This design was run with modified .lib files in place of the original ASAP7 PDK's. Gate delays, capacitances and power were changed (see the excerpt below), so these are not the results of the original ASAP7. The PDK's .lef, .gds and wire RC files are unchanged.

File: config.mk
export PLATFORM = asap7
export DESIGN_NAME = shift_sequencer
export DESIGN_NICKNAME = d
export VERILOG_FILES = /design/src/rtl/shift_sequencer.sv
export SDC_FILE = /design/constraint.sdc
export NUM_CORES = 1
export LEC_CHECK = 0
export BUFFER_PORTS_ARGS = -buffer_cell BUFx2_ASAP7_75t_R
export CORE_MARGIN = 0.75
export CORE_UTILIZATION = 55
export CORNER = TC
export DETAILED_ROUTE_END_ITERATION = 8
export PLACE_DENSITY_LB_ADDON = 0.25
export SLEW_MARGIN = 10
export SYNTH_ARGS = -nofsm -noshare
export SYNTH_HDL_FRONTEND = slang
export SYNTH_HIERARCHICAL = 1
export SYNTH_MINIMUM_KEEP_SIZE = 0
export SYNTH_SLANG_ARGS = --single-unit
export TC_NLDM_LIB_FILES = /design/modified/asap7sc7p5t_AO_RVT_TT_nldm_211120.lib /design/modified/asap7sc7p5t_INVBUF_RVT_TT_nldm_220122.lib /design/modified/asap7sc7p5t_OA_RVT_TT_nldm_211120.lib /design/modified/asap7sc7p5t_SIMPLE_RVT_TT_nldm_211120.lib /design/modified/asap7sc7p5t_SEQ_RVT_TT_nldm_220123.lib
File: constraint.sdc
# times in ps, capacitances in fF
create_clock -name clk -period 330 [get_ports clk]
set_input_delay 49.5 -clock clk [delete_from_list [all_inputs] [get_ports clk]]
set_output_delay 49.5 -clock clk [all_outputs]
set_load 10 [all_outputs]
File: src/rtl/shift_sequencer.sv
// rtl/shift_sequencer.sv - multi-cycle shift-by-N controller around a single-step shifter
// One shifter step per clock; start/done handshake with carry and zero flags.

module shifter (
  input  logic [7:0] A,
  input  logic       LA,
  input  logic       LR,
  output logic [7:0] Y,
  output logic       C
);
  always_comb begin
    Y = A;
    C = 1'b0;
    if (LR) begin
      // Arithmetic right replicates the sign bit; logical right fills with zero.
      Y = {LA & A[7], A[7:1]};
      C = A[0];
    end else begin
      Y = {A[6:0], 1'b0};
      C = A[7];
    end
  end
endmodule

module shift_sequencer #(
  parameter int AMT_W = 3
) (
  input  logic             clk,
  input  logic             rst,
  input  logic             start,
  input  logic [7:0]       A,
  input  logic [AMT_W-1:0] AMT,
  input  logic             LR,
  input  logic             LA,
  output logic             busy,
  output logic             done,
  output logic [7:0]       Y,
  output logic             C,
  output logic             Z
);
  typedef enum logic [1:0] {
    S_IDLE  = 2'd0,
    S_SHIFT = 2'd1,
    S_DONE  = 2'd2
  } state_t;

  state_t           r_state;
  state_t           w_state_nxt;
  logic [7:0]       r_y;
  logic [7:0]       w_y_nxt;
  logic             r_c;
  logic             w_c_nxt;
  logic [AMT_W-1:0] r_count;
  logic [AMT_W-1:0] w_count_nxt;
  logic             r_la;
  logic             w_la_nxt;
  logic             r_lr;
  logic             w_lr_nxt;
  logic             w_capture;
  logic [7:0]       w_sh_y;
  logic             w_sh_c;

  // Mode comes from the captured registers so input changes mid-shift are ignored.
  shifter u_shifter (
    .A  (r_y),
    .LA (r_la),
    .LR (r_lr),
    .Y  (w_sh_y),
    .C  (w_sh_c)
  );

  assign w_capture = start && (r_state != S_SHIFT);

  always_comb begin
    w_state_nxt = r_state;
    w_y_nxt     = r_y;
    w_c_nxt     = r_c;
    w_count_nxt = r_count;
    w_la_nxt    = r_la;
    w_lr_nxt    = r_lr;
    case (r_state)
      S_SHIFT: begin
        w_y_nxt     = w_sh_y;
        w_c_nxt     = w_sh_c;
        w_count_nxt = r_count - AMT_W'(1);
        // The step taken with count==1 is the last one.
        if (r_count <= AMT_W'(1)) begin
          w_state_nxt = S_DONE;
        end
      end
      S_DONE: begin
        if (!w_capture) begin
          w_state_nxt = S_IDLE;
        end
      end
      default: begin
        w_state_nxt = S_IDLE;
      end
    endcase
    if (w_capture) begin
      w_y_nxt     = A;
      w_c_nxt     = 1'b0;
      w_count_nxt = AMT;
      w_la_nxt    = LA;
      w_lr_nxt    = LR;
      w_state_nxt = (AMT != '0) ? S_SHIFT : S_DONE;
    end
  end

  always_ff @(posedge clk) begin
    if (rst) begin
      r_state <= S_IDLE;
      r_y     <= 8'h00;
      r_c     <= 1'b0;
      r_count <= '0;
      r_la    <= 1'b0;
      r_lr    <= 1'b0;
    end else begin
      r_state <= w_state_nxt;
      r_y     <= w_y_nxt;
      r_c     <= w_c_nxt;
      r_count <= w_count_nxt;
      r_la    <= w_la_nxt;
      r_lr    <= w_lr_nxt;
    end
  end

  assign busy = (r_state == S_SHIFT);
  assign done = (r_state == S_DONE);
  assign Y    = r_y;
  assign C    = r_c;
  assign Z    = done && (r_y == 8'h00);
endmodule

File: asap7_excerpts/config.mk
# From asap7/config.mk (excerpt)
# A value set with ?= is a default, which the design's own settings replace.
export DONT_USE_CELLS          = *x1p*_ASAP7* *xp*_ASAP7*
export DONT_USE_CELLS          += SDF* ICG*
export PLACE_DENSITY ?= 0.60
export MIN_ROUTING_LAYER       ?= M2
export MIN_CLK_ROUTING_LAYER   ?= M4
export MAX_ROUTING_LAYER       ?= M7
File: asap7_excerpts/tech.lef
# From asap7/lef/asap7_tech_1x_201209.lef (excerpt)
LAYER M2
  TYPE ROUTING ;
  DIRECTION HORIZONTAL ;
  WIDTH 0.018 ;
  PITCH 0.045 0.036 ;
END M2
LAYER M3
  TYPE ROUTING ;
  DIRECTION VERTICAL ;
  PITCH 0.036 ;
  WIDTH 0.018 ;
END M3
LAYER M4
  TYPE ROUTING ;
  DIRECTION HORIZONTAL ;
  PITCH 0.048 ;
  WIDTH 0.024 ;
END M4
LAYER M5
  TYPE ROUTING ;
  DIRECTION VERTICAL ;
  PITCH 0.048 ;
  WIDTH 0.024 ;
END M5
LAYER M6
  TYPE ROUTING ;
  DIRECTION HORIZONTAL ;
  PITCH 0.064 ;
  WIDTH 0.032 ;
END M6
LAYER M7
  TYPE ROUTING ;
  DIRECTION VERTICAL ;
  PITCH 0.064 ;
  WIDTH 0.032 ;
  TYPE ROUTING ;
  DIRECTION VERTICAL ;
END M7
# From asap7/lef/asap7sc7p5t_28_R_1x_220121a.lef (excerpt)
SITE asap7sc7p5t
  CLASS CORE ;
  SIZE 0.054 BY 0.270 ;
END asap7sc7p5t
File: asap7_excerpts/setRC.tcl
# From asap7/setRC.tcl (excerpt)
# Resistance in kohm and capacitance in fF, per um of wire. Final timing uses extracted values instead.
set_layer_rc -layer M2 -resistance 4.62311E-02 -capacitance 1.84542E-01
set_layer_rc -layer M3 -resistance 3.63251E-02 -capacitance 1.53955E-01
set_layer_rc -layer M4 -resistance 2.03083E-02 -capacitance 1.89434E-01
set_layer_rc -layer M5 -resistance 1.93005E-02 -capacitance 1.71593E-01
set_layer_rc -layer M6 -resistance 1.18619E-02 -capacitance 1.76146E-01
set_layer_rc -layer M7 -resistance 1.25311E-02 -capacitance 1.47030E-01
set_wire_rc -signal -resistance 3.23151E-02 -capacitance 1.73323E-01
set_wire_rc -clock -resistance 5.13971E-02 -capacitance 1.44549E-01
File: asap7_excerpts/modified/cells.lib
/* modified .lib (not the original values) */
/* Excerpt of the modified library that the flow read. It holds, for a selection of cell families,
   the type with the most instances after synthesis (run 1). Some cells of the worst setup path
   after synthesis (run 1) are included. Delay tables are given for some arcs of that path, cut to
   the rows and columns near its slews and loads. Further tables are examples, with their first few
   index points only. All files have the units and conditions of the first. Everything else is left
   out. */
/* /design/modified/asap7sc7p5t_AO_RVT_TT_nldm_211120.lib (modified) */
library (asap7sc7p5t_AO_RVT_TT_nldm_211120) {
  delay_model : table_lookup;
  capacitive_load_unit (1,ff);
  leakage_power_unit : "1pW";
  time_unit : "1ps";
  voltage_unit : "1V";
  input_threshold_pct_fall : 50;
  input_threshold_pct_rise : 50;
  nom_voltage : 0.7;
  output_threshold_pct_fall : 50;
  output_threshold_pct_rise : 50;
  slew_lower_threshold_pct_fall : 10;
  slew_lower_threshold_pct_rise : 10;
  slew_upper_threshold_pct_fall : 90;
  slew_upper_threshold_pct_rise : 90;
  lu_table_template (delay_template_7x7_x1) {
    variable_1 : input_net_transition;
    variable_2 : total_output_net_capacitance;
  }
  power_lut_template (power_template_7x7_x1) {
    variable_1 : input_transition_time;
    variable_2 : total_output_net_capacitance;
  }
  cell (AO221x1_ASAP7_75t_R) {
    area : 0.1458;
    leakage_power () {
      value : 172.944;
    }
    pin (Y) {
      direction : output;
      function : "(A1 * A2) + (B1 * B2) + (C)";
      timing () {
        related_pin : "A1";
        timing_sense : positive_unate;
        timing_type : combinational;
        cell_rise (delay_template_7x7_x1) {
          index_1 ("5, 10, 20");
          index_2 ("0.72, 1.44");
          values ( \
            "25.2952, 29.0545", \
            "26.7185, 30.4745", \
            "29.9419, 33.7066" \
          );
        }
      }
      internal_power () {
        related_pin : "C";
        when : "(!A1 * !A2 * !B1 * !B2)";
        rise_power (power_template_7x7_x1) {
          index_1 ("5, 10, 20");
          index_2 ("0.72, 1.44");
          values ( \
            "0.0940732, 0.0978557", \
            "0.0918129, 0.0954332", \
            "0.0874165, 0.0899868" \
          );
        }
      }
    }
    pin (A1) {
      direction : input;
      capacitance : 0.528539;
    }
    pin (A2) {
      direction : input;
      capacitance : 0.490119;
    }
    pin (B1) {
      direction : input;
      capacitance : 0.579976;
    }
    pin (B2) {
      direction : input;
      capacitance : 0.543148;
    }
    pin (C) {
      direction : input;
      capacitance : 0.539457;
    }
  }
}
/* /design/modified/asap7sc7p5t_INVBUF_RVT_TT_nldm_220122.lib (modified) */
library (asap7sc7p5t_INVBUF_RVT_TT_nldm_211120) {
  lu_table_template (delay_template_7x7_x1) {
    variable_1 : input_net_transition;
    variable_2 : total_output_net_capacitance;
  }
  cell (BUFx2_ASAP7_75t_R) {
    area : 0.0729;
    leakage_power () {
      value : 124.148;
    }
    pin (Y) {
      direction : output;
      function : "A";
      timing () {
        related_pin : "A";
        timing_sense : positive_unate;
        timing_type : combinational;
        cell_rise (delay_template_7x7_x1) {
          index_1 ("5, 10, 20");
          index_2 ("1.44, 2.88, 5.76");
          values ( \
            "12.6829, 15.1661, 19.6407", \
            "14.0143, 16.4452, 21.0019", \
            "16.4337, 18.8811, 23.336" \
          );
        }
      }
    }
    pin (A) {
      direction : input;
      capacitance : 0.715934;
    }
  }
  cell (INVx1_ASAP7_75t_R) {
    area : 0.04374;
    leakage_power () {
      value : 47.0661;
    }
    pin (Y) {
      direction : output;
      function : "!A";
    }
    pin (A) {
      direction : input;
      capacitance : 0.557935;
    }
  }
  cell (INVx4_ASAP7_75t_R) {
    area : 0.08748;
    pin (Y) {
      direction : output;
      function : "!A";
      timing () {
        related_pin : "A";
        timing_sense : negative_unate;
        timing_type : combinational;
        cell_rise (delay_template_7x7_x1) {
          index_1 ("40, 80");
          index_2 ("2.88, 5.76");
          values ( \
            "11.8216, 15.9631", \
            "15.905, 21.5811" \
          );
        }
      }
    }
    pin (A) {
      direction : input;
      capacitance : 2.10281;
    }
  }
}
/* /design/modified/asap7sc7p5t_OA_RVT_TT_nldm_211120.lib (modified) */
library (asap7sc7p5t_OA_RVT_TT_nldm_211120) {
  lu_table_template (delay_template_7x7_x1) {
    variable_1 : input_net_transition;
    variable_2 : total_output_net_capacitance;
  }
  power_lut_template (power_template_7x7_x1) {
    variable_1 : input_transition_time;
    variable_2 : total_output_net_capacitance;
  }
  cell (OA211x2_ASAP7_75t_R) {
    area : 0.11664;
    leakage_power () {
      value : 148.939;
    }
    pin (Y) {
      direction : output;
      function : "(A1 * B * C) + (A2 * B * C)";
      timing () {
        related_pin : "A1";
        timing_sense : positive_unate;
        timing_type : combinational;
        cell_rise (delay_template_7x7_x1) {
          index_1 ("5, 10");
          index_2 ("1.44, 2.88");
          values ( \
            "22.1418, 25.6656", \
            "23.3277, 26.8559" \
          );
        }
      }
      internal_power () {
        related_pin : "C";
        when : "(!A1 * A2 * B)";
        rise_power (power_template_7x7_x1) {
          index_1 ("5, 10, 20");
          index_2 ("1.44, 2.88, 5.76");
          values ( \
            "0.175153, 0.180906, 0.188257", \
            "0.173318, 0.179201, 0.187057", \
            "0.172012, 0.177444, 0.184827" \
          );
        }
      }
    }
    pin (A1) {
      direction : input;
      capacitance : 0.605234;
    }
    pin (A2) {
      direction : input;
      capacitance : 0.640966;
    }
    pin (B) {
      direction : input;
      capacitance : 0.488327;
    }
    pin (C) {
      direction : input;
      capacitance : 0.501523;
    }
  }
}
/* /design/modified/asap7sc7p5t_SIMPLE_RVT_TT_nldm_211120.lib (modified) */
library (asap7sc7p5t_SIMPLE_RVT_TT_nldm_211120) {
  lu_table_template (delay_template_7x7_x1) {
    variable_1 : input_net_transition;
    variable_2 : total_output_net_capacitance;
  }
  cell (AND2x2_ASAP7_75t_R) {
    area : 0.08748;
    leakage_power () {
      value : 202.211;
    }
    pin (Y) {
      direction : output;
      function : "(A * B)";
    }
    pin (A) {
      direction : input;
      capacitance : 0.526825;
    }
    pin (B) {
      direction : input;
      capacitance : 0.573691;
    }
  }
  cell (AND5x1_ASAP7_75t_R) {
    area : 0.11664;
    pin (Y) {
      direction : output;
      function : "(A * B * C * D * E)";
      timing () {
        related_pin : "E";
        timing_sense : positive_unate;
        timing_type : combinational;
        cell_rise (delay_template_7x7_x1) {
          index_1 ("20, 40");
          index_2 ("5.76, 11.52");
          values ( \
            "65.7367, 90.213", \
            "68.3915, 92.8871" \
          );
        }
      }
    }
    pin (A) {
      direction : input;
      capacitance : 0.561845;
    }
    pin (B) {
      direction : input;
      capacitance : 0.509752;
    }
    pin (C) {
      direction : input;
      capacitance : 0.50874;
    }
    pin (D) {
      direction : input;
      capacitance : 0.510309;
    }
    pin (E) {
      direction : input;
      capacitance : 0.550476;
    }
  }
  cell (AND5x2_ASAP7_75t_R) {
    area : 0.2916;
    pin (Y) {
      direction : output;
      function : "(A * B * C * D * E)";
      timing () {
        related_pin : "E";
        timing_sense : positive_unate;
        timing_type : combinational;
        cell_rise (delay_template_7x7_x1) {
          index_1 ("20, 40");
          index_2 ("5.76, 11.52");
          values ( \
            "54.8172, 68.4678", \
            "57.962, 71.6044" \
          );
        }
      }
    }
    pin (A) {
      direction : input;
      capacitance : 1.08718;
    }
    pin (B) {
      direction : input;
      capacitance : 1.03438;
    }
    pin (C) {
      direction : input;
      capacitance : 1.06582;
    }
    pin (D) {
      direction : input;
      capacitance : 1.0329;
    }
    pin (E) {
      direction : input;
      capacitance : 1.01908;
    }
  }
  cell (NAND2x1_ASAP7_75t_R) {
    area : 0.08748;
    leakage_power () {
      value : 135.029;
    }
    pin (Y) {
      direction : output;
      function : "(!A) + (!B)";
      timing () {
        related_pin : "A";
        timing_sense : negative_unate;
        timing_type : combinational;
        cell_rise (delay_template_7x7_x1) {
          index_1 ("5, 10, 20");
          index_2 ("0.72, 1.44");
          values ( \
            "9.02808, 11.6069", \
            "10.5205, 13.184", \
            "13.7031, 16.3164" \
          );
        }
      }
    }
    pin (A) {
      direction : input;
      capacitance : 1.18822;
    }
    pin (B) {
      direction : input;
      capacitance : 1.1884;
    }
  }
  cell (NOR2x1_ASAP7_75t_R) {
    area : 0.08748;
    leakage_power () {
      value : 146.072;
    }
    pin (Y) {
      direction : output;
      function : "(!A * !B)";
      timing () {
        related_pin : "A";
        timing_sense : negative_unate;
        timing_type : combinational;
        cell_rise (delay_template_7x7_x1) {
          index_1 ("5, 10");
          index_2 ("0.72, 1.44, 2.88");
          values ( \
            "8.26157, 10.759, 15.6791", \
            "9.60001, 12.1172, 17.0628" \
          );
        }
      }
    }
    pin (A) {
      direction : input;
      capacitance : 0.931265;
    }
    pin (B) {
      direction : input;
      capacitance : 0.945977;
    }
  }
  cell (OR3x1_ASAP7_75t_R) {
    area : 0.08748;
    leakage_power () {
      value : 144.228;
    }
    pin (Y) {
      direction : output;
      function : "(A) + (B) + (C)";
      timing () {
        related_pin : "A";
        timing_sense : positive_unate;
        timing_type : combinational;
        cell_rise (delay_template_7x7_x1) {
          index_1 ("5, 10");
          index_2 ("0.72, 1.44");
          values ( \
            "11.442, 14.0739", \
            "12.8831, 15.51" \
          );
        }
      }
    }
    pin (A) {
      direction : input;
      capacitance : 0.680235;
    }
    pin (B) {
      direction : input;
      capacitance : 0.636021;
    }
    pin (C) {
      direction : input;
      capacitance : 0.63635;
    }
  }
  cell (XNOR2x2_ASAP7_75t_R) {
    area : 0.16038;
    leakage_power () {
      value : 373.728;
    }
    pin (Y) {
      direction : output;
      function : "(A * B) + (!A * !B)";
      timing () {
        related_pin : "A";
        timing_sense : positive_unate;
        timing_type : combinational;
        when : "B";
        cell_rise (delay_template_7x7_x1) {
          index_1 ("5, 10, 20");
          index_2 ("1.44, 2.88");
          values ( \
            "20.3331, 23.7646", \
            "21.4052, 24.8363", \
            "23.4927, 26.9123" \
          );
        }
      }
    }
    pin (A) {
      direction : input;
      capacitance : 0.943475;
    }
    pin (B) {
      direction : input;
      capacitance : 0.912138;
    }
  }
}
/* /design/modified/asap7sc7p5t_SEQ_RVT_TT_nldm_220123.lib (modified) */
library (asap7sc7p5t_SEQ_RVT_TT_nldm_220123) {
  lu_table_template (delay_template_7x7) {
    variable_1 : input_net_transition;
    variable_2 : total_output_net_capacitance;
  }
  power_lut_template (passive_power_template_7x1) {
    variable_1 : input_transition_time;
  }
  cell (DFFHQNx1_ASAP7_75t_R) {
    area : 0.2916;
    leakage_power () {
      value : 333.119;
    }
    pin (QN) {
      direction : output;
      function : "IQN";
      timing () {
        related_pin : "CLK";
        timing_sense : non_unate;
        timing_type : rising_edge;
        cell_fall (delay_template_7x7) {
          index_1 ("5, 10");
          index_2 ("1.44, 2.88, 5.76, 11.52");
          values ( \
            "49.6165, 57.766, 69.9438, 90.1627", \
            "51.3192, 59.4694, 71.6476, 91.8616" \
          );
        }
      }
    }
    pin (CLK) {
      direction : input;
      capacitance : 0.465241;
      internal_power () {
        when : "(!D * !QN)";
        fall_power (passive_power_template_7x1) {
          index_1 ("5, 10");
          values ( \
            "0.418901, 0.416396" \
          );
        }
      }
    }
    pin (D) {
      direction : input;
      capacitance : 0.547646;
    }
    ff (IQN,IQNN) {
      clocked_on : "CLK";
      next_state : "!D";
    }
  }
}
# results with the modified .lib
Word-level counts from Yosys, hierarchy flattened
Cells that the tools add are included.
W data, S select, Z words.
{ "totals": {"register_bits": 16, "input_bits": 16, "wordCells": 29} }
{ "classes": {"addsub": 1, "n_lt_le_gt_ge": 1, "n_eq_ne": 4, "n_mux": 10, "bitwise": 1, "reduce_logical": 6} }
{ "ops": {"columns": ["op", "count"], "rows": [
  ["$mux W8", 3],
  ["$logic_not A8 Y1", 1],
  ["$mux W2", 4],
  ["$mux W3", 2],
  ["$le A3 B1 Y1 const B", 1],
  ["$ne A3 B1 Y1 const B", 1],
  ["$reduce_bool A3 Y1", 1],
  ["$sub A3 B1 Y3 const B", 1],
  ["$eq A2 B1 Y1 const B", 1],
  ["$eq A2 B2 Y1 const B", 1],
  ["$logic_and A1 B1 Y1", 2],
  ["$ne A2 B1 Y1 const B", 1],
  ["$reduce_bool A2 Y1", 1],
  ["$reduce_or A2 Y1", 1],
  ["$and A1 B1 Y1", 1],
  ["$mux W1", 1]
]} }

Logic depth before layout (Yosys ltp)
Gate-level depths: netlist (run 1).
{ "logic_depth": {"ltp_word": 4, "depth_mapped": 5, "depth_no_buf": 5} }

Hierarchy
Netlist (run 1), hierarchy kept.
{ "modules_own_cells": {"columns": ["mod", "n_inst", "cells_per_inst", "area_each_um2", "seq_area_each_um2"], "rows": [
  ["shift_sequencer", 1, 98, 12.568, 4.666],
  ["shifter", 1, 17, 1.662, 0.000]
]} }

Least setup slack after synthesis (run 1)
OpenSTA, ideal clock, no wires.
{ "synth_timing": {"path_type": "register to output", "startpoint": "register r_state[1]", "endpoint": "output Z", "arrival_ps": 220.1, "setup_slack_ps": 60.4, "path_stages_with_launch": 5, "path_buffers": 0, "cell_sequence": "DFFHQNx1 INVx4 AND2x4 AND5x1 AND5x2"} }
{ "synth_via": {"elab_chain_cells": 2} }
{ "synth_rtl": {"columns": ["element", "line", "text"], "rows": [
  ["start, declared", "47", "state_t r_state;"],
  ["start signal, assigned", "119", "r_state <= w_state_nxt;"],
  ["$eq A2 B2 Y1", "129", "assign done = (r_state == S_DONE);"],
  ["via done", "36", "output logic done,"],
  ["$logic_and A1 B1 Y1", "132", "assign Z = done && (r_y == 8'h00);"],
  ["end, declared", "39", "output logic Z"]
]} }
The timed path passes the listed nets, and every way through them passes these cells.

Worst setup path after layout (run 1)
{ "layout_timing": {"startpoint": "register r_state[1]", "endpoint": "output Z"} }
{ "layout_via": {"elab_chain_cells": 2} }
{ "layout_rtl": {"columns": ["element", "line"], "rows": [
  ["$eq A2 B2 Y1", "129"],
  ["$logic_and A1 B1 Y1", "132"]
]} }
No other way between the ends.

The excerpt's cells in the synthesized netlist (run 1)
{ "synth_cells_by_type": {"columns": ["cell_type", "count", "total_area_um2"], "rows": [
  ["DFFHQNx1", 16, 4.666],
  ["INVx1", 16, 0.700],
  ["OA211x2", 13, 1.516],
  ["NOR2x1", 10, 0.875],
  ["AND2x2", 9, 0.787],
  ["AO221x1", 8, 1.166],
  ["BUFx2", 6, 0.437],
  ["NAND2x1", 3, 0.262],
  ["OR3x1", 2, 0.175],
  ["AND5x2", 1, 0.292],
  ["XNOR2x2", 1, 0.160],
  ["AND5x1", 1, 0.117],
  ["INVx4", 1, 0.087],
  ["other types (11)", 28, 2.989],
  ["total", 115, 14.230]
]} }

Slew, load and delay along the worst setup path after synthesis (run 1)
OpenSTA, ideal clock, no wires.
{ "synth_path_start": {"path_type": "register to output", "launch_clk_at_ps": 0.0} }
{ "synth_path_arcs": {"columns": ["cell_type", "arc", "edge_in_out", "input_transition_ps", "load_fF", "cell_delay_ps", "t_out_ps"], "rows": [
  ["DFFHQNx1", "CLK->QN", "rise->fall", 0.0, 5.10, 65.5, 65.5],
  ["INVx4", "A->Y", "fall->rise", 48.0, 2.39, 11.9, 77.4],
  ["AND2x4", "A->Y", "rise->rise", 13.4, 10.55, 31.1, 108.4],
  ["AND5x1", "E->Y", "rise->rise", 29.5, 1.02, 46.8, 155.3],
  ["AND5x2", "E->Y", "rise->rise", 20.1, 10.00, 64.9, 220.1]
]} }
{ "synth_path_end": {"arrival_ps": 220.1, "t_required_ps": 280.5, "setup_slack_ps": 60.4} }

# results with the modified .lib
==> flow_metrics.tcl, run 1 <==
set metrics [dict create \
    detail_route.first_pass.iterations 4 \
    hold_start "LA" \
    status "finished clean" \
    synth_cells 115 \
    worstReg2RegEnd "r_count[1]" \
    totalWireLength_um 292 \
    worstHoldPathType "in2reg" \
    routedWlPerCell_um 1.64 \
    max_freq_ghz 3.40 \
    hold_violations 0 \
    setup_viol 0 \
    clk_latency_ps 33 \
    synthTopCellsByArea "DFFHQNx1 33%, OA211x2 11%, AO221x1 8.2%" \
    grt_max_degree 25 \
    ys_warn_count 33 \
    cts_tree "done" \
    worstRegToRegCells 5 \
    peakVddDrop_v 0.00439 \
    power_density_nw_per_um2 8790 \
    vias_per_cell 6.75 \
    post-route-util 0.702 \
    detail-route-antenna-nets 0 \
    worstPathRequired_ps 281 \
    numCtsBuffers 3 \
    io_buffers 27 \
    start_kind "flip-flop" \
    drv_slew 0 \
    globalplace.congestion 0.496 \
    syn_avg_cell_area_sq_um 0.124 \
    path_class "reg2out" \
    cp_max_fo 3 \
    cts_max_level 1 \
    cp-end-kind "output port" \
    relSlewSlack 0.732 \
    synth_area_sq_um 14.2 \
    cts.clk_slew.worst_paths_ps 22 \
    initial_utilization 0.577 \
    drt-initial-drc-count 24 \
    startpoint "r_state[1]" \
    cts_resized 0 \
    grt.total_usage 0.0886 \
    rrSetupSlack_ps 111 \
    rows 18 \
    worst_slew_pin_slew_ps 85.7 \
    synth_top_area_share 0.328 \
    setup-tns-final_ps 0 \
    nets 159 \
    ctsRootBufferMaster "BUFx2" \
    yosys.cell_types.count 24 \
    postCtsHoldBufs 0 \
    dp_hpwl_um 214 \
    ys_ff_latch 16 \
    layout-drive-gt1-share 0.521 \
    dieWidth_um 6.59 \
    grt_pass1_wl_um 487 \
    holdPathEnd "r_la" \
    area_growth_pct 21.7 \
    io_pins 28 \
    holdPathStages 2 \
    min_period_ps 294 \
    chipHeight_um 6.59 \
    skew_ps 2.20 \
    max_cap_viol_count 0 \
    rsz0062_at_grt "no" \
    core_sq_um 24.7 \
    grt_pass1_vias 1166 \
    cts_setup_buffers 0 \
    cts_buffer_depth 2 \
    cp.arrival_ps 245 \
    drc 0 \
    via_count 1201 \
    die_area_sq_um 43.4 \
    gr-total-overflow 0 \
    p_leak_nw 18.5 \
    antenna_cells 0 \
    syn_nets 131 \
    seq_area_frac_synth 0.328 \
    finalCritPeriodShare 0.892 \
    cts.sinks 16 \
    yosys.area.top_type "DFFHQNx1" \
    r2r_start "r_state[0]" \
]
[cells in the final DEF, fill, tap and decap left out, types with 4 or more instances in the layout]
master / Yosys / final
INVx1: 16 / 16
AND2x2: 9 / 9
BUFx2: 6 / 30
AND3x1: 4 / 4
OA211x2: 13 / 13
AO221x1: 8 / 8
AO21x1: 6 / 6
DFFHQNx1: 16 / 16
AO21x2: 6 / 6
NOR2x1: 10 / 10
[worst max path at each step]
stage               slack (ps)  end  depth (start not counted)
floorplan                   60    Z                          4
global placement            78    Z                          5
detailed placement          75    Z                          5
CTS                         36    Z                          5
global route                29    Z                          5
finish                      36    Z                          5
[cells by family (layout without fill, tap and decap cells)]
logic type	count (synthesis)	after routing	synth area share
and+or+nand+nor	33	33	0.227
AOI/OAI and AO/OA	41	41	0.343
buffers and inverters	24	51	0.0902
xor gates and xnor gates	1	1	0.0113
DFF	16	16	0.328
[cell type report]
class,instances,area (sq um)
timing repair buffer,29,2.14
inverter,18,0.846
clock buffer,4,0.335
sequential,16,4.67
tap,36,1.05
multi-input combinational,75,8.28
fill,127,7.35
[synth_stat cells (all sizes together)]
cell    number
AND5         2
XNOR2        1
OR3          2
BUF          6
AND2        11
OA31         1
NOR2        10
AOI21        2
AO21        12
AO221        9
OA211       13
AO22         1
OA21         3
OR2          1
NAND2        3
DFFHQN      16
AND3         4
INV         18
[layer usage]
| metal | track usage | vias up | wire [um] | part of all wire |
|---|---|---|---|---|
| M2 | 0.197 | 619 | 99 | 0.34 |
| M4 | 0.0269 | 22 | 32 | 0.11 |
| M5 | 0.0300 | 0 | 12 | 0.041 |
| M3 | 0.177 | 100 | 147 | 0.50 |
| M1 | - | 460 | - | - |
| M7 | 0 | - | 0 | 0 |
| M6 | 0 | 0 | 0 | 0 |
[sequential cells by signal, indices dropped and copies added (netlist names)]
register	cells
Y	8
r_count	3
r_state	2
C	1
r_la	1
r_lr	1
[worst max-delay path: stages (launching register included)]
cell      delay [ps]
DFFHQNx1          64
INVx4             11
AND2x4            20
AND5x1            45
AND5x2            43
BUFx2             28
[power by group]
group,switching [mW],internal [mW]
sequential,0.00580,0.0471
combinational,0.0341,0.0265
clock,0.0190,0.0197
[through the flow]
stage / area (sq um) / worst slack, ps / power (mW) / cells / hold slack (ps)
2_1_floorplan: 14.2 / 60.4 / 0.103 / 115 / 64.6
3_3_place_gp: 17.0 / 77.6 / 0.114 / 174 / 75.9
3_5_place_dp: 17.0 / 75.4 / 0.115 / 174 / 76.7
4_1_cts: 17.3 / 35.5 / 0.152 / 178 / 38.0
5_1_grt: 17.3 / 29.4 / 0.157 / 178 / 36.8
6_report: 17.3 / 35.5 / 0.152 / 178 / 37.9
(Power assumes the default switching activity.)
==> inputs of run 2 (changes only) <==
- SYNTH_HIERARCHICAL: 1 -> default
- SYNTH_MINIMUM_KEEP_SIZE: 0 -> default
# results with the modified .lib
==> flow_metrics.tcl, run 2 <==
set metrics [dict create \
    max_cap_viol_count 0 \
    start_kind "flip-flop" \
    chipHeight_um 6.58 \
    grt.total_usage 0.0770 \
    yosys.cell_types.count 22 \
    setup-tns-final_ps 0 \
    layout-drive-gt1-share 0.496 \
    io_pins 28 \
    status "finished clean" \
    clk_latency_ps 33 \
    cts_tree "done" \
    yosysMostFrequentCell "DFFHQNx1" \
    yosys.area.top_type "DFFHQNx1" \
    cp.arrival_ps 201 \
    core_sq_um 24.4 \
    detail-route-antenna-nets 0 \
    p_sw_mw 0.0599 \
    final_cell_mix "30 x BUFx2, 16 x DFFHQNx1, 14 x OA211x2, 13 x INVx1" \
    dp.cells 169 \
    cts_resized 0 \
    detail_route.first_pass.iterations 2 \
    skew_ps 2.86 \
    drc 0 \
    path_class "reg2out" \
    dp_hpwl_um 199 \
    relSlewSlack 0.744 \
    vias_per_cell 6.09 \
    layout_commonest_cell "BUFx2" \
    p_leak_nw 15.9 \
    cp-end-kind "output port" \
    seq_area_frac_synth 0.329 \
    stdcell_count 173 \
    dieWidth_um 6.58 \
    finalCritPeriodShare 0.760 \
    final_area_sq_um 16.7 \
    switching_share 0.388 \
    max_freq_ghz 3.99 \
    totalWireLength_um 251 \
    cts_max_level 1 \
    drv_slew 0 \
    postCtsHoldBufs 0 \
    dpl_cell_area_sq_um 16.3 \
    setup_viol 0 \
    ys.flop_type "DFFHQNx1" \
    drt-initial-drc-count 34 \
    path_cells "INVx2 -> NAND2x2 -> INVx2 -> BUFx2" \
    grt_pass1_wl_um 432 \
    synth_area_sq_um 14.2 \
    cts_buffer_depth 2 \
    post-route-util 0.683 \
    cp_common_cell "INVx2" \
    cts.clk_slew.worst_paths_ps 21 \
    seq_power_share 0.354 \
    largest_reg_flops 8 \
    worstHoldPathType "in2reg" \
    syn_avg_cell_area_sq_um 0.127 \
    crit_slowest_cell "DFFHQNx1" \
    cts_setup_buffers 0 \
    peakVddDrop_v 0.00370 \
    cp_max_fo 14 \
    startpoint "r_state[0]" \
    area_growth_pct 17.6 \
    synthArstFlopShare 0 \
    power_density_nw_per_um2 9260 \
    nets 154 \
    rows 18 \
    min_period_ps 251 \
    ctsRootBufferMaster "BUFx2" \
    r2r_start "r_state[0]" \
    max_stage_delay_ps 62 \
    synth_commonest_cells "16 x DFFHQNx1, 14 x OA211x2, 13 x INVx1, 11 x AO21x1, 11 x NAND2x1" \
    via_count 1054 \
    worst_slew_pin_slew_ps 81.9 \
    routedWlPerCell_um 1.45 \
    synth_cells 112 \
    path_delay_family "buffers and inverters" \
    io_buffers 27 \
    grt_pass1_vias 1057 \
    cts.sinks 16 \
    die_area_sq_um 43.3 \
    rsz0062_at_grt "no" \
    hold_start "rst" \
    p_clk_frac 0.245 \
    fillerInstances 156 \
    critical_path_buf_inv_count 3 \
    p_int_mw 0.0946 \
    antenna_cells 0 \
    syn_nets 128 \
    initial_utilization 0.581 \
    worstPathRequired_ps 281 \
    globalplace.congestion 0.474 \
    hold_violations 0 \
    gr-total-overflow 0 \
    numCtsBuffers 3 \
    grt_max_degree 21 \
    synthTopCellsByArea "DFFHQNx1 33%, OA211x2 12%, AOI211x1 9.9%" \
    synth_top_area_share 0.329 \
    finalHoldWorstSlack_ps 36.1 \
    ys_ff_latch 16 \
    ys_warn_count 1 \
    combPwrFrac 0.401 \
]
[run 2: cell count changes in the layout (fill, tap and decap cells not counted), moves of 3 or more]
cell and delta:
NAND2x1 +8, AO21x1 +5, AO21x2 -5, INVx2 +3, INVx1 -3, AOI211x1 +8
AO221x1 -8, NOR2x1 -9
[run 2: power groups by stage]
stage / sequential (mW) / combinational (mW) / clock [mW]
3_5_place_dp: 0.0562 / 0.0620 / 0
3_3_place_gp: 0.0561 / 0.0615 / 0
2_1_floorplan: 0.0543 / 0.0552 / 0
5_1_grt: 0.0552 / 0.0646 / 0.0406
4_1_cts: 0.0547 / 0.0621 / 0.0382
6_report: 0.0546 / 0.0620 / 0.0379
[run 2: worst paths after layout]
| check | endpoint | slack [ps] | cells past startpoint |
|---|---|---|---|
| worst max-delay path | busy | 79 | 4 |
| worst min-delay path | r_state[0] | 36 | 2 |
| worst max register to register | r_count[1] | 132 | 5 |
| worst min register to register | r_la | 77 | 2 |
[run 2: per-stage QoR]
stage / setup slack [ps] / total power, mW
after floorplan: 88.6 / 0.110
after global placement: 121 / 0.118
after detailed placement: 119 / 0.118
after CTS: 79.0 / 0.155
after global routing: 68.9 / 0.160
final: 79.1 / 0.154
[run 2: kinds of logic after synthesis]
group,count (synthesis),synth area share
buffers and inverters,23,0.117
AND/OR/NAND/NOR,31,0.201
flip-flops,16,0.329
XOR/XNOR,1,0.0113
AO/OA/AOI/OAI,41,0.341
[run 2: area by class of cell]
type	count	area, sq um	share of cell area
Multi-Input combinational cell	73	7.86	0.471
Timing Repair Buffer	27	1.97	0.118
Tap cell	36	1.05	0.0629
Clock buffer	4	0.335	0.0201
Inverter	17	0.802	0.0481
Sequential cell	16	4.67	0.280
[run 2: layer usage]
layer,global-route usage,vias to the layer above,wire [um]
M2,0.159,549,94
M5,0.0342,0,12
M4,0.0230,13,24
M7,0,-,0
M3,0.158,56,119
M6,0,0,0
M1,-,436,-
==> inputs of run 3 (changes only) <==
- CORE_UTILIZATION: 55 -> 53
- clock period: 330 -> 240 ps (I/O delays scaled with it)
# results with the modified .lib
==> flow_metrics.tcl, run 3 (synthesis results as in run 2) <==
set metrics [dict create \
    grt_pass1_vias 1025 \
    antenna_cells 0 \
    largest_reg_flops 8 \
    power_density_nw_per_um2 12100 \
    grt_max_degree 15 \
    totalWireLength_um 266 \
    combPwrFrac 0.439 \
    p_clk_frac 0.198 \
    finalCritPeriodShare 0.966 \
    skew_ps 2.29 \
    numCtsBuffers 3 \
    dp_hpwl_um 200 \
    p_int_mw 0.123 \
    cts_setup_buffers 0 \
    route.m3.wl_um 125 \
    p_sw_mw 0.0834 \
    routedWlPerCell_um 1.49 \
    cp-end-kind "output port" \
    rrSetupSlack_ps 59 \
    setup-tns-final_ps 0 \
    cts_buffer_depth 2 \
    cp.arrival_ps 196 \
    detail_route.first_pass.iterations 3 \
    cts_max_level 1 \
    initial_utilization 0.569 \
    wl_m2_um 102 \
    path_class "reg2out" \
    chipHeight_um 6.67 \
    postCtsHoldBufs 0 \
    holdPathStages 2 \
    p_leak_nw 16.5 \
    max_cap_viol_count 0 \
    cts_resized 0 \
    io_pins 28 \
    routed.top_layer "M5" \
    gr-total-overflow 0 \
    area_growth_pct 20.5 \
    worstHoldPathType "in2reg" \
    start_kind "flip-flop" \
    worst_slew_pin_slew_ps 81.0 \
    post-route-util 0.685 \
    status "finished clean" \
    rsz0062_at_grt "no" \
    grt_pass1_wl_um 428 \
    route.m4.wl_um 30 \
    switching_share 0.405 \
    min_period_ps 232 \
    die_area_sq_um 44.5 \
    core_sq_um 24.9 \
    cts.sinks 16 \
    via_count 1117 \
    drc 0 \
    worstPathRequired_ps 204 \
    layout_commonest_cell "BUFx2" \
    grt.total_usage 0.0767 \
    hold_violations 0 \
    detail-route-antenna-nets 0 \
    vias_per_cell 6.28 \
    setup_viol 0 \
    io_buffers 27 \
    seq_power_share 0.364 \
    layout-drive-gt1-share 0.514 \
    drv_slew 0 \
    worstRegToRegCells 4 \
    globalplace.congestion 0.484 \
    cp_max_fo 3 \
    ctsRootBufferMaster "BUFx2" \
    clk_latency_ps 32 \
    drt-initial-drc-count 14 \
    final_cell_mix "30 x BUFx2, 16 x DFFHQNx1, 14 x OA211x2, 13 x INVx1" \
    cts_tree "done" \
    dieWidth_um 6.67 \
    relSlewSlack 0.747 \
    cts.clk_slew.worst_paths_ps 21 \
    rows 18 \
    nets 160 \
    max_freq_ghz 4.31 \
    peakVddDrop_v 0.00610 \
]
==> run 3: changes by cell type in the layout (fill, tap and decap cells not counted), sizes merged <==
cell and delta:
BUF +5
==> run 3: worst paths after layout <==
path | start | to
worst max-delay path | r_state[1] | Z
worst min-delay path | rst | r_state[0]
worst max register to register | r_state[1] | r_count[1]
worst min register to register | C | C
==> run 3: critical path: stages, from the launching register on <==
cell and delay, ps:
DFFHQNx1 67, INVx1 16, AND2x2 25, AND3x1 26, BUFx2 28
==> run 3: power by group through the flow <==
| stage | sequential [mW] | clock (mW) | combinational [mW] |
|---|---|---|---|
| global placement | 0.0772 | 0 | 0.0852 |
| floorplan | 0.0747 | 0 | 0.0759 |
| global route | 0.0756 | 0.0426 | 0.0938 |
| finish | 0.0749 | 0.0407 | 0.0904 |
| detailed placement | 0.0773 | 0 | 0.0858 |
| CTS | 0.0751 | 0.0405 | 0.0861 |
==> run 3: through the flow <==
stage	instance area (sq um)	hold WS [ps]	std cells	setup slack, ps	total power, mW
global placement	16.4	61.0	170	45.0	0.162
global route	17.1	23.8	178	2.28	0.212
finish	17.1	23.5	178	8.17	0.206
floorplan	14.2	51.1	112	12.1	0.151
detailed placement	16.4	61.4	170	42.3	0.163
CTS	16.7	24.0	173	3.18	0.202
==> run 3: layer usage <==
layer | vias up | GRT usage
M1 | 447 | -
M2 | 584 | 0.180
M3 | 68 | 0.148
M4 | 18 | 0.0294
M5 | 0 | 0.0172
M6 | 0 | 0
M7 | - | 0
==> run 3: final cells by class <==
| class | instances | area (sq um) |
|---|---|---|
| multi-input combinational | 73 | 7.86 |
| clock buffer | 3 | 0.219 |
| timing repair buffer | 33 | 2.49 |
| fill | 144 | 7.84 |
| inverter | 17 | 0.802 |
| tap | 36 | 1.05 |
| sequential | 16 | 4.67 |
